### src/rtl/compass_edge_sched_pkg.sv
// Shared types, Robinson compass kernel table and the output clamp for the edge scheduler.
package compass_pkg;

    localparam int NUM_KERNELS = 8;
    localparam int NUM_TAPS    = 9;
    localparam int COEF_W      = 3;

    typedef enum logic [2:0] {
        DIR_E  = 3'd0,
        DIR_NE = 3'd1,
        DIR_N  = 3'd2,
        DIR_NW = 3'd3,
        DIR_W  = 3'd4,
        DIR_SW = 3'd5,
        DIR_S  = 3'd6,
        DIR_SE = 3'd7
    } dir_e;

    typedef enum logic [1:0] {
        ST_IDLE = 2'd0,
        ST_RUN  = 2'd1,
        ST_DONE = 2'd2
    } state_e;

    // Row-major taps, index 3*row+col; kernels 4..7 are the negations of 0..3.
    localparam logic signed [COEF_W-1:0] KERNEL_COEF [NUM_KERNELS][NUM_TAPS] = '{
        '{-3'sd1,  3'sd0,  3'sd1, -3'sd2,  3'sd0,  3'sd2, -3'sd1,  3'sd0,  3'sd1},
        '{ 3'sd0,  3'sd1,  3'sd2, -3'sd1,  3'sd0,  3'sd1, -3'sd2, -3'sd1,  3'sd0},
        '{ 3'sd1,  3'sd2,  3'sd1,  3'sd0,  3'sd0,  3'sd0, -3'sd1, -3'sd2, -3'sd1},
        '{ 3'sd2,  3'sd1,  3'sd0,  3'sd1,  3'sd0, -3'sd1,  3'sd0, -3'sd1, -3'sd2},
        '{ 3'sd1,  3'sd0, -3'sd1,  3'sd2,  3'sd0, -3'sd2,  3'sd1,  3'sd0, -3'sd1},
        '{ 3'sd0, -3'sd1, -3'sd2,  3'sd1,  3'sd0, -3'sd1,  3'sd2,  3'sd1,  3'sd0},
        '{-3'sd1, -3'sd2, -3'sd1,  3'sd0,  3'sd0,  3'sd0,  3'sd1,  3'sd2,  3'sd1},
        '{-3'sd2, -3'sd1,  3'sd0, -3'sd1,  3'sd0,  3'sd1,  3'sd0,  3'sd1,  3'sd2}
    };

    function automatic logic [NUM_TAPS*COEF_W-1:0] kernel_taps(input logic [2:0] k);
        logic [NUM_TAPS*COEF_W-1:0] taps;
        taps = '0;
        for (int t = 0; t < NUM_TAPS; t++) begin
            taps[COEF_W*t +: COEF_W] = KERNEL_COEF[k][t];
        end
        return taps;
    endfunction

    function automatic logic [7:0] clamp_u8(input logic signed [31:0] v);
        logic [7:0] r;
        if (v < 0) begin
            r = 8'd0;
        end else if (v > 32'sd255) begin
            r = 8'd255;
        end else begin
            r = v[7:0];
        end
        return r;
    endfunction

endpackage

### src/rtl/compass_edge_sched_dot9.sv
// Combinational 9-tap signed dot product of one pixel window against one 3-bit kernel.
module compass_dot9
    import compass_pkg::*;
#(
    parameter int PIX_W = 8,
    parameter int ACC_W = 16
) (
    input  logic [9*PIX_W-1:0]           win_i,
    input  logic [NUM_TAPS*COEF_W-1:0]   coef_i,
    output logic signed [ACC_W-1:0]      sum_o
);

    logic signed [ACC_W-1:0] acc;
    logic signed [ACC_W-1:0] pix_ext;
    logic signed [ACC_W-1:0] coef_ext;

    always_comb begin
        acc      = '0;
        pix_ext  = '0;
        coef_ext = '0;
        for (int t = 0; t < NUM_TAPS; t++) begin
            pix_ext  = ACC_W'($signed(win_i[PIX_W*t +: PIX_W]));
            coef_ext = ACC_W'($signed(coef_i[COEF_W*t +: COEF_W]));
            acc      = acc + pix_ext * coef_ext;
        end
    end

    assign sum_o = acc;

endmodule

### src/rtl/compass_edge_sched.sv
// Sequences the eight Robinson kernels through one shared dot-product engine and keeps the
// best signed response; interior windows take 8 RUN cycles, border windows bypass straight to DONE.
module compass_edge_sched
    import compass_pkg::*;
#(
    parameter int PIX_W = 8,
    parameter int ACC_W = 16
) (
    input  logic                 clk,
    input  logic                 rst_n,
    input  logic                 in_valid,
    output logic                 in_ready,
    input  logic [9*PIX_W-1:0]   in_win,
    input  logic                 in_border,
    input  logic [7:0]           in_mask,
    output logic                 out_valid,
    input  logic                 out_ready,
    output logic [7:0]           out_mag,
    output logic [2:0]           out_dir,
    output logic                 busy
);

    state_e                  state_q;
    logic [2:0]              kidx_q;
    logic [9*PIX_W-1:0]      win_q;
    logic [7:0]              mask_q;
    logic signed [ACC_W-1:0] best_q;
    logic signed [ACC_W-1:0] best_d;
    logic                    best_set_q;
    logic                    best_set_d;
    dir_e                    dir_q;
    dir_e                    dir_d;
    logic                    out_valid_q;
    logic [7:0]              out_mag_q;
    logic [2:0]              out_dir_q;
    logic signed [ACC_W-1:0] sum;
    logic [7:0]              final_mag;
    logic [2:0]              final_dir;

    compass_dot9 #(
        .PIX_W (PIX_W),
        .ACC_W (ACC_W)
    ) u_dot9 (
        .win_i  (win_q),
        .coef_i (kernel_taps(kidx_q)),
        .sum_o  (sum)
    );

    // Strict greater-than keeps the lower kernel index on ties.
    always_comb begin
        best_d     = best_q;
        best_set_d = best_set_q;
        dir_d      = dir_q;
        if (mask_q[kidx_q] && (!best_set_q || (sum > best_q))) begin
            best_d     = sum;
            best_set_d = 1'b1;
            dir_d      = dir_e'(kidx_q);
        end
    end

    // An empty mask never sets best, which reports as magnitude 0, direction E.
    always_comb begin
        final_mag = 8'd0;
        final_dir = 3'd0;
        if (best_set_d) begin
            final_mag = clamp_u8(32'(best_d));
            final_dir = dir_d;
        end
    end

    always_ff @(posedge clk) begin
        if (!rst_n) begin
            state_q     <= ST_IDLE;
            kidx_q      <= 3'd0;
            win_q       <= '0;
            mask_q      <= 8'd0;
            best_q      <= '0;
            best_set_q  <= 1'b0;
            dir_q       <= DIR_E;
            out_valid_q <= 1'b0;
            out_mag_q   <= 8'd0;
            out_dir_q   <= 3'd0;
        end else begin
            case (state_q)
                ST_IDLE: begin
                    if (in_valid) begin
                        win_q  <= in_win;
                        mask_q <= in_mask;
                        if (in_border) begin
                            state_q     <= ST_DONE;
                            out_valid_q <= 1'b1;
                            out_mag_q   <= 8'd0;
                            out_dir_q   <= 3'd0;
                        end else begin
                            state_q    <= ST_RUN;
                            kidx_q     <= 3'd0;
                            best_q     <= '0;
                            best_set_q <= 1'b0;
                            dir_q      <= DIR_E;
                        end
                    end
                end
                ST_RUN: begin
                    best_q     <= best_d;
                    best_set_q <= best_set_d;
                    dir_q      <= dir_d;
                    if (kidx_q == 3'd7) begin
                        state_q     <= ST_DONE;
                        out_valid_q <= 1'b1;
                        out_mag_q   <= final_mag;
                        out_dir_q   <= final_dir;
                    end else begin
                        kidx_q <= kidx_q + 3'd1;
                    end
                end
                ST_DONE: begin
                    if (out_ready) begin
                        state_q     <= ST_IDLE;
                        out_valid_q <= 1'b0;
                    end
                end
                default: begin
                    state_q     <= ST_IDLE;
                    out_valid_q <= 1'b0;
                end
            endcase
        end
    end

    // Gating with rst_n keeps in_ready low while reset is held, even if the state is already IDLE.
    assign in_ready  = rst_n && (state_q == ST_IDLE);
    assign busy      = (state_q != ST_IDLE);
    assign out_valid = out_valid_q;
    assign out_mag   = out_mag_q;
    assign out_dir   = out_dir_q;

endmodule

### config.mk
export PLATFORM = ihp-sg13g2
export DESIGN_NAME = compass_edge_sched
export DESIGN_NICKNAME = d
export VERILOG_FILES = /design/src/rtl/compass_edge_sched_pkg.sv /design/src/rtl/compass_edge_sched_dot9.sv /design/src/rtl/compass_edge_sched.sv
export SDC_FILE = /design/constraint.sdc
export NUM_CORES = 1
export LEC_CHECK = 0
export BUFFER_PORTS_ARGS = -buffer_cell sg13g2_buf_2
export CAP_MARGIN = 40
export CORE_UTILIZATION = 51
export CTS_BUF_LIST = sg13g2_buf_4
export CTS_CLUSTER_DIAMETER = 60
export DETAILED_ROUTE_END_ITERATION = 10
export GPL_ROUTABILITY_DRIVEN = 0
export GPL_TIMING_DRIVEN = 0
export PLACE_DENSITY = 0.7
export SYNTH_ARGS = -nofsm -noshare
export SYNTH_HDL_FRONTEND = slang
export SYNTH_SLANG_ARGS = --single-unit
### constraint.sdc
create_clock -name clk -period 4.23 [get_ports clk]
set_clock_uncertainty 0.15 [all_clocks]
set_input_delay 0.2115 -clock clk [delete_from_list [all_inputs] [get_ports clk]]
set_output_delay 0.2115 -clock clk [all_outputs]
set_load 0.01 [all_outputs]
### ihp-sg13g2_excerpts/config.mk
# From ihp-sg13g2/config.mk (excerpt)
# The design's config.mk overrides what is set with ?=.
export DONT_USE_CELLS += \
sg13g2_lgcp_1 \
sg13g2_sighold \
sg13g2_slgcp_1 \
sg13g2_dfrbp_2
export IO_PLACER_V ?= Metal2
export IO_PLACER_H ?= Metal3
export CORE_MARGIN ?= 17.5
export PLACE_DENSITY ?= 0.65
export MIN_ROUTING_LAYER    ?= Metal2
export MAX_ROUTING_LAYER    ?= Metal5
### ihp-sg13g2_excerpts/tech.lef
# From ihp-sg13g2/lef/sg13g2_tech.lef (excerpt)
LAYER Metal1
  TYPE ROUTING ;
  DIRECTION HORIZONTAL ;
  PITCH 0.42 ;
  WIDTH 0.16 ;
END Metal1
LAYER Metal2
  TYPE ROUTING ;
  DIRECTION VERTICAL ;
  PITCH 0.48 ;
  WIDTH 0.20 ;
END Metal2
LAYER Metal3
  TYPE ROUTING ;
  DIRECTION HORIZONTAL ;
  PITCH 0.42 ;
  WIDTH 0.20 ;
END Metal3
LAYER Metal4
  TYPE ROUTING ;
  DIRECTION VERTICAL ;
  PITCH 0.48 ;
  WIDTH 0.20 ;
END Metal4
LAYER Metal5
  TYPE ROUTING ;
  DIRECTION HORIZONTAL ;
  PITCH 0.42 ;
  WIDTH 0.20 ;
END Metal5
# From ihp-sg13g2/lef/sg13g2_stdcell.lef (excerpt)
SITE CoreSite
  CLASS CORE ;
  SIZE 0.48 BY 3.78 ;
END CoreSite
### ihp-sg13g2_excerpts/setRC.tcl
# From ihp-sg13g2/setRC.tcl (excerpt)
# kohm/um and pF/um, for estimates until the routed wires are extracted.
set_layer_rc -layer Metal2 -resistance 2.53519E-03 -capacitance 1.69121E-04
set_layer_rc -layer Metal3 -resistance 1.54329E-03 -capacitance 1.82832E-04
set_layer_rc -layer Metal4 -resistance 6.31424E-04 -capacitance 1.66454E-04
set_layer_rc -layer Metal5 -resistance 6.84051E-04 -capacitance 8.57431E-05
set_wire_rc -signal -resistance 2.07259E-03 -capacitance 1.73072E-04
set_wire_rc -clock -resistance 2.48603E-03 -capacitance 1.44812E-04
### ihp-sg13g2_excerpts/cells.lib
/* An excerpt, not the whole library; the values are those that the flow read. It holds, for a
   selection of cell families, the type with the most instances after synthesis. It also covers part
   of the worst setup path after layout. Delay tables are given for some arcs of that path, cut to
   the rows and columns near its slews and loads. Of an arc's conditions, only those that set its
   delay on the path are kept. Other cells, attributes and tables are omitted. */
/* ihp-sg13g2/lib/sg13g2_stdcell_typ_1p20V_25C.lib */
library (sg13g2_stdcell_typ_1p20V_25C) {
  delay_model : table_lookup;
  capacitive_load_unit (1,pf);
  leakage_power_unit : "1pW";
  time_unit : "1ns";
  voltage_unit : "1V";
  input_threshold_pct_fall : 50;
  input_threshold_pct_rise : 50;
  nom_temperature : 25;
  nom_voltage : 1.2;
  output_threshold_pct_fall : 50;
  output_threshold_pct_rise : 50;
  slew_lower_threshold_pct_fall : 20;
  slew_lower_threshold_pct_rise : 20;
  slew_upper_threshold_pct_fall : 80;
  slew_upper_threshold_pct_rise : 80;
  operating_conditions (sg13g2_stdcell_typ_1p20V_25C) {
    process : 1;
    temperature : 25;
    voltage : 1.2;
  }
  lu_table_template (TIMING_DELAY_7x7ds1) {
    variable_1 : input_net_transition;
    variable_2 : total_output_net_capacitance;
  }
  cell (sg13g2_a21o_1) {
    area : 12.7008;
    pin (X) {
      direction : "output";
      function : "((A1*A2)+B1)";
      max_capacitance : 0.3;
      timing () {
        related_pin : "B1";
        timing_sense : positive_unate;
        timing_type : combinational;
        when : "(A1 * !A2)";
        cell_fall (TIMING_DELAY_7x7ds1) {
          index_1 ("0.0186, 0.0966");
          index_2 ("0.001, 0.0234");
          values ( \
            "0.0901402, 0.154753", \
            "0.12255, 0.187535" \
          );
        }
      }
    }
    pin (A1) {
      direction : "input";
      capacitance : 0.00271758;
      rise_capacitance : 0.00270998;
      fall_capacitance : 0.00272519;
    }
    pin (A2) {
      direction : "input";
      capacitance : 0.00280734;
      rise_capacitance : 0.00285139;
      fall_capacitance : 0.00276328;
    }
    pin (B1) {
      direction : "input";
      capacitance : 0.00263163;
      rise_capacitance : 0.00269596;
      fall_capacitance : 0.00256731;
    }
  }
  cell (sg13g2_a21oi_1) {
    area : 9.072;
    cell_leakage_power : 114.477;
    pin (Y) {
      direction : "output";
      function : "!((A1*A2)+B1)";
      max_capacitance : 0.3;
    }
    pin (A1) {
      direction : "input";
      capacitance : 0.00301392;
      rise_capacitance : 0.00298592;
      fall_capacitance : 0.00304192;
    }
    pin (A2) {
      direction : "input";
      capacitance : 0.00304949;
      rise_capacitance : 0.00309582;
      fall_capacitance : 0.00300316;
    }
    pin (B1) {
      direction : "input";
      capacitance : 0.00287829;
      rise_capacitance : 0.0029488;
      fall_capacitance : 0.00280779;
    }
  }
  cell (sg13g2_buf_1) {
    area : 7.2576;
    cell_leakage_power : 110.317;
    pin (X) {
      direction : "output";
      function : "A";
      max_capacitance : 0.3;
    }
    pin (A) {
      direction : "input";
      capacitance : 0.00226339;
      rise_capacitance : 0.00229273;
      fall_capacitance : 0.00223405;
    }
  }
  cell (sg13g2_buf_2) {
    area : 9.072;
    pin (X) {
      direction : "output";
      function : "A";
      max_capacitance : 0.6;
      timing () {
        related_pin : "A";
        timing_sense : positive_unate;
        timing_type : combinational;
        cell_fall (TIMING_DELAY_7x7ds1) {
          index_1 ("0.0966, 0.174, 0.3294");
          index_2 ("0.001, 0.0468");
          values ( \
            "0.0973287, 0.160149", \
            "0.121182, 0.185907", \
            "0.154834, 0.224317" \
          );
        }
      }
    }
    pin (A) {
      direction : "input";
      capacitance : 0.00261926;
      rise_capacitance : 0.002663;
      fall_capacitance : 0.00257552;
    }
  }
  cell (sg13g2_mux2_1) {
    area : 18.144;
    pin (X) {
      direction : "output";
      function : "(!S*A0)+(S*A1)";
      max_capacitance : 0.3;
      timing () {
        related_pin : "S";
        timing_sense : negative_unate;
        timing_type : combinational;
        when : "(A0 * !A1)";
        cell_fall (TIMING_DELAY_7x7ds1) {
          index_1 ("0.0186, 0.0966");
          index_2 ("0.001, 0.0234, 0.039");
          values ( \
            "0.138607, 0.204684, 0.240811", \
            "0.171992, 0.237997, 0.274246" \
          );
        }
      }
    }
    pin (A0) {
      direction : "input";
      capacitance : 0.00278055;
      rise_capacitance : 0.00282301;
      fall_capacitance : 0.00273808;
    }
    pin (A1) {
      direction : "input";
      capacitance : 0.00288461;
      rise_capacitance : 0.0029269;
      fall_capacitance : 0.00284232;
    }
    pin (S) {
      direction : "input";
      capacitance : 0.00505031;
      rise_capacitance : 0.00509659;
      fall_capacitance : 0.00500403;
    }
  }
  cell (sg13g2_nand2_1) {
    area : 7.2576;
    cell_leakage_power : 81.2456;
    pin (Y) {
      direction : "output";
      function : "!(A*B)";
      max_capacitance : 0.3;
    }
    pin (A) {
      direction : "input";
      capacitance : 0.00288593;
      rise_capacitance : 0.00292764;
      fall_capacitance : 0.00284422;
    }
    pin (B) {
      direction : "input";
      capacitance : 0.00297812;
      rise_capacitance : 0.00309603;
      fall_capacitance : 0.0028602;
    }
  }
  cell (sg13g2_o21ai_1) {
    area : 9.072;
    cell_leakage_power : 126.64;
    pin (Y) {
      direction : "output";
      function : "!((A1+A2)*B1)";
      max_capacitance : 0.3;
      timing () {
        related_pin : "A2";
        timing_sense : negative_unate;
        timing_type : combinational;
        cell_fall (TIMING_DELAY_7x7ds1) {
          index_1 ("0.0186, 0.0966");
          index_2 ("0.001, 0.0234");
          values ( \
            "0.0393224, 0.133673", \
            "0.0625656, 0.168741" \
          );
        }
      }
    }
    pin (A1) {
      direction : "input";
      capacitance : 0.00337155;
      rise_capacitance : 0.00346418;
      fall_capacitance : 0.00327892;
    }
    pin (A2) {
      direction : "input";
      capacitance : 0.0033406;
      rise_capacitance : 0.00352754;
      fall_capacitance : 0.00315366;
    }
    pin (B1) {
      direction : "input";
      capacitance : 0.00320963;
      rise_capacitance : 0.00329962;
      fall_capacitance : 0.00311964;
    }
  }
  cell (sg13g2_xnor2_1) {
    area : 14.5152;
    pin (Y) {
      direction : "output";
      function : "!(A^B)";
      max_capacitance : 0.3;
      timing () {
        related_pin : "A";
        timing_sense : non_unate;
        timing_type : combinational;
        cell_fall (TIMING_DELAY_7x7ds1) {
          index_1 ("0.0186, 0.0966");
          index_2 ("0.001, 0.0234, 0.039");
          values ( \
            "0.0484446, 0.143705, 0.208369", \
            "0.0771565, 0.180533, 0.245791" \
          );
        }
      }
    }
    pin (A) {
      direction : "input";
      capacitance : 0.00562179;
      rise_capacitance : 0.00565498;
      fall_capacitance : 0.0055886;
    }
    pin (B) {
      direction : "input";
      capacitance : 0.00508831;
      rise_capacitance : 0.00510961;
      fall_capacitance : 0.00506701;
    }
  }
}
======== Cells and area after synthesis, for the excerpt's cell types ========
instances and area
  cell type         number  area (um^2)
  nand2_1           279     2024.9
  o21ai_1           274     2485.7
  a21oi_1           273     2476.7
  buf_1             243     1763.6
  xnor2_1           134     1945.0
  a21o_1            115     1460.6
  buf_2             90      816.5
  mux2_1            35      635.0
  other types (31)  1437    19211.1
  all cells         2880    32819.1

======== Cell delays on the worst setup path of the routed design ========
With extracted wires. A load is pins plus wire; the timer also models wire resistance, so a delay can differ from the table's value at that load.
start of the path
  path type ............................... register to register
  launch clock arrival .................... 0.3251 ns
arcs
  cell type        timing arc  edges         input wire delay (ns)  slew at the input (ns)  fanout  load capacitance (pF)  cell delay (ns)  arrival at the output (ns)
  dfrbpq_2         CLK -> Q    rise -> fall  0.0000                 0.0623                  1       0.0178                 0.2106           0.5357
  buf_8            A -> X      fall -> fall  0.0004                 0.0401                  8       0.0515                 0.0909           0.6270
  buf_8            A -> X      fall -> fall  0.0005                 0.0341                  3       0.0224                 0.0779           0.7054
  buf_8            A -> X      fall -> fall  0.0003                 0.0241                  8       0.0564                 0.0841           0.7898
  buf_8            A -> X      fall -> fall  0.0028                 0.0360                  3       0.0496                 0.0876           0.8802
  buf_8            A -> X      fall -> fall  0.0015                 0.0335                  8       0.0696                 0.0931           0.9748
  buf_8            A -> X      fall -> fall  0.0010                 0.0410                  3       0.0616                 0.0943           1.0702
  buf_16           A -> X      fall -> fall  0.0006                 0.0380                  8       0.1092                 0.0905           1.1612
  buf_8            A -> X      fall -> fall  0.0023                 0.0360                  3       0.0541                 0.0896           1.2530
  buf_16           A -> X      fall -> fall  0.0004                 0.0349                  8       0.0953                 0.0868           1.3402
  buf_8            A -> X      fall -> fall  0.0027                 0.0334                  3       0.0360                 0.0823           1.4253
  buf_8            A -> X      fall -> fall  0.0002                 0.0285                  8       0.0855                 0.0962           1.5217
  [16 not listed]  -           -             -                      -                       -       -                      -                -
  o21ai_1          A2 -> Y     rise -> fall  0.0002                 0.0432                  1       0.0041                 0.0600           3.9731
  a21oi_1          A1 -> Y     fall -> rise  0.0000                 0.0569                  1       0.0063                 0.0916           4.0647
  xnor2_1          A -> Y      rise -> fall  0.0000                 0.0804                  2       0.0168                 0.1428           4.2076
  buf_2            A -> X      fall -> fall  0.0004                 0.1166                  2       0.0075                 0.1125           4.3205
  a221oi_1         A2 -> Y     fall -> rise  0.0000                 0.0280                  1       0.0079                 0.1835           4.5041
  nand2_2          B -> Y      rise -> fall  0.0001                 0.1622                  2       0.0330                 0.1573           4.6614
  a21oi_2          A1 -> Y     fall -> rise  0.0015                 0.1235                  4       0.0163                 0.1214           4.7843
  buf_2            A -> X      rise -> rise  0.0000                 0.0940                  2       0.0231                 0.1264           4.9108
  buf_8            A -> X      rise -> rise  0.0003                 0.0584                  2       0.0303                 0.0866           4.9978
  buf_16           A -> X      rise -> rise  0.0003                 0.0294                  8       0.0518                 0.0711           5.0691
  mux2_1           S -> X      rise -> fall  0.0011                 0.0266                  1       0.0032                 0.1485           5.2188
  a21o_1           B1 -> X     fall -> fall  0.0000                 0.0363                  1       0.0028                 0.1026           5.3214
at the end point
  data arrival time ....................... 5.3214 ns
  data required time ...................... 4.2902 ns
  setup slack ............................. -1.0312 ns

==> impl_metrics.yaml <==
status:
  status: "finished with violations"
  violations: "fanout limit, setup timing"
timing:
  rsz0062_at_grt: "true"
  slew_headroom_pct: 82.59
  fin_ws_ns: -1.031
  maxSlewViolCount: 0
  drv_fanout: 1
  setup_viol: 30
  hold_violations: 0
  max_freq_mhz: 190.1
  worst_pin_slew_ns: 0.4366
  fin_crit_ns: 5.261
  timing.hold.ws_ns: 0.07713
  fin_crit_sh_pct: 124.4
clocking:
  root_buffer: "buf_4"
  clk_pin_slew_ns: 0.06
  clockBufferDepth: 2
  htreeDepth: 4
  clock_sinks: 109
  cts_buffers: 17
  clock_latency_ns: 0.34
  cts_tree: "built"
yosys:
  yosysSeqAreaShare_pct: 16.27
  synth_compound_area_share_pct: 26.53
  synth_comb_area_leader: "simple AND/OR/NAND/NOR gates"
  synthMuxAreaShare_pct: 2.167
  yosys.area_share.xor_xnor_pct: 8.403
  synth_top_cells_by_area: "dfrbpq_1 16%, o21ai_1 7.6%, a21oi_1 7.5%"
  synthFlopType: "dfrbpq_1"
  yosysWarnings: 1
  netlist_area_sq_um: 32820
  synthTopCellsByCount: "279 x nand2_1, 274 x o21ai_1, 273 x a21oi_1"
  synth_top_cell_by_area: "dfrbpq_1"
  syn_inst: 2880
  ys_ff_latch: 109
  synth_most_common_cell: "nand2_1"
  yosys.area_share.simple_pct: 32.68
  syn_area_per_cell_sq_um: 11.40
  ys_types: 39
  synth_top_area_share_pct: 16.27
global_route:
  antenna_found_initial: 0
  busiest_layer: "Metal2"
  grt-ovfl-total: 0
  use_metal2_pct: 39.27
  grt_max_degree: 17
  grt_pass1_vias: 22600
  grt_use_metal4_pct: 3.521
  grtUsagemetal3_pct: 29.07
  grt_pass1_wl_um: 170200
  grt_usage_pct: 18.01
pwr:
  power_leakage_nw: 1634
  peakVddDrop_mv: 16.52
  powerDensity_nw_per_um2: 174.0
drt:
  drcViolationCount: 0
  ant_nets: 0
  via_per_inst: 6.950
  wl_metal2_um: 46610
  drt_iter0_markers: 2902
  metal4_length_um: 17480
  vias: 24860
  wl_um: 120300
  avgRoutedWirePerCell_um: 33.62
  drt-pass1-iter-count: 5
  wl_metal3_um: 52430
placed_design:
  io_buffer_count: 88
  hpwl_um: 95190
  dpl.cell_count: 3271
floorplanning:
  rows: 66
  io_pins: 99
  fp.dieH_um: 288.7
  core_area_sq_um: 63110
  initial_utilization_pct: 52.01
  die_w_um: 288.7
  nWellTaps: 0
  die-area_sq_um: 83340
worst_hold_path:
  hold_path_class: "input port to register"
  hold_depth: 4
setup_path:
  cpMostUsedCell: "buf_8"
  cp_max_fo: 8
  start_kind: "register"
  slowest_delay_ns: 0.23
  cp_slowest_cell: "a221oi_1"
  critPathKind: "register to register"
  critPathCaptureType: "register"
  cp.arrival_ns: 5.32
  crit_required_ns: 4.29
  r2r_cells: 39
final_layout:
  drive_above_1_share_pct: 13.56
  diodes: 0
  fillCellCount: 3384
  instances_no_fill: 3577
  layout.nets: 3661
  syn2layout_area_growth_pct: 26.73
job:
  maxCapViolCount: 0
==> what timing repair did <==
item                                    4_1_cts  5_1_grt
resized for setup                           287       94
pin swaps                                   109      107
endpoints found under the setup margin       33       30
hold endpoints to repair                     74        0
setup buffers                               141       99
hold buffers                                 73        0
==> routing by layer <==
metal / part of all wire, % / vias to the layer above
Metal5: 3.1 / -
Metal4: 15 / 236
Metal2: 39 / 11270
Metal3: 44 / 2049
Metal1: - / 11310
==> sequential cells by signal, indices dropped and copies added, names as in the netlist, 2 cells and up <==
register,cells
best_q,16
out_dir,3
win_q,64
mask_q,8
kidx_q,3
state_q,2
dir_q,3
out_mag,8
==> worst max-delay path: cells and delay by family, from the launching register on <==
family,cells,cell delay [ns]
buffers and inverters,18,1.75
DFF,1,0.21
muxes,1,0.15
xor gates and xnor gates,5,0.75
AOI/OAI and AO/OA,8,1.06
and+or+nand+nor,7,1.02
==> report_power, final <==
part           internal [mW]  switching [mW]  total, mW
combinational           2.28            3.05       5.33
sequential              1.45          0.0149       1.47
clock                  0.151           0.287      0.438
total                   3.88            3.36       7.24
==> final cells by class <==
cell class / count / area [sq um] / area share (%)
Tie cell: 109 / 791.1 / 1.902
Timing Repair Buffer: 588 / 6969 / 16.75
Buffer: 392 / 4560 / 10.96
Multi-Input combinational cell: 2274 / 23190 / 55.74
Inverter: 85 / 480.8 / 1.156
Sequential cell: 109 / 5345 / 12.85
Clock inverter: 3 / 16.33 / 0.03926
Clock buffer: 17 / 246.8 / 0.5932
==> final timing paths <==
path	start	endpoint	slack, ns
max reg2reg	kidx_q[1]	out_mag[5]	-1.03
max	kidx_q[1]	out_mag[5]	-1.03
min	rst_n	best_q[6]	0.08
min reg2reg	out_dir[1]	out_dir[1]	0.15
==> cell families after synthesis <==
kind of cell / count (synthesis)
other: 1
buffers and inverters: 496
and+or+nand+nor: 1205
DFF: 109
muxes: 37
AOI/OAI and AO/OA: 842
xor gates and xnor gates: 190
==> through the flow <==
step | total power [mW] | instance area, sq um | setup TNS, ns | util [%] | setup slack, ns
floorplan | 4.623 | 33610 | 0 | - | 0.06249
global placement | 5.510 | 34400 | -34.41 | 54.52 | -1.267
detailed placement | 5.692 | 35820 | -119.64 | 56.76 | -4.074
CTS | 6.862 | 40130 | -26.01 | 63.58 | -0.9175
global route | 7.723 | 41600 | -36.05 | 65.91 | -1.270
finish | 7.236 | 41600 | -28.66 | 65.91 | -1.031
==> cell usage in the layout (no fill, tap or decap), types with 8 or more instances in the layout <==
cell	n
a21o_1	115
a21oi_1	260
a21oi_2	16
a221oi_1	87
a22oi_1	90
and2_1	72
and3_1	28
and4_1	14
buf_1	514
buf_16	49
buf_2	227
buf_4	65
buf_8	69
dfrbpq_1	106
dlygate4sd3_1	73
inv_1	84
mux2_1	35
nand2_1	268
nand2_2	14
nand2b_1	86
nand3_1	188
nand3b_1	20
nand4_1	45
nor2_1	175
nor2_2	11
nor2b_1	79
nor3_1	54
nor3_2	8
nor4_1	22
nor4_2	9
o21ai_1	274
or2_1	57
or3_1	34
or4_1	11
tiehi	109
xnor2_1	134
xor2_1	56
(Power assumes the default switching activity.)
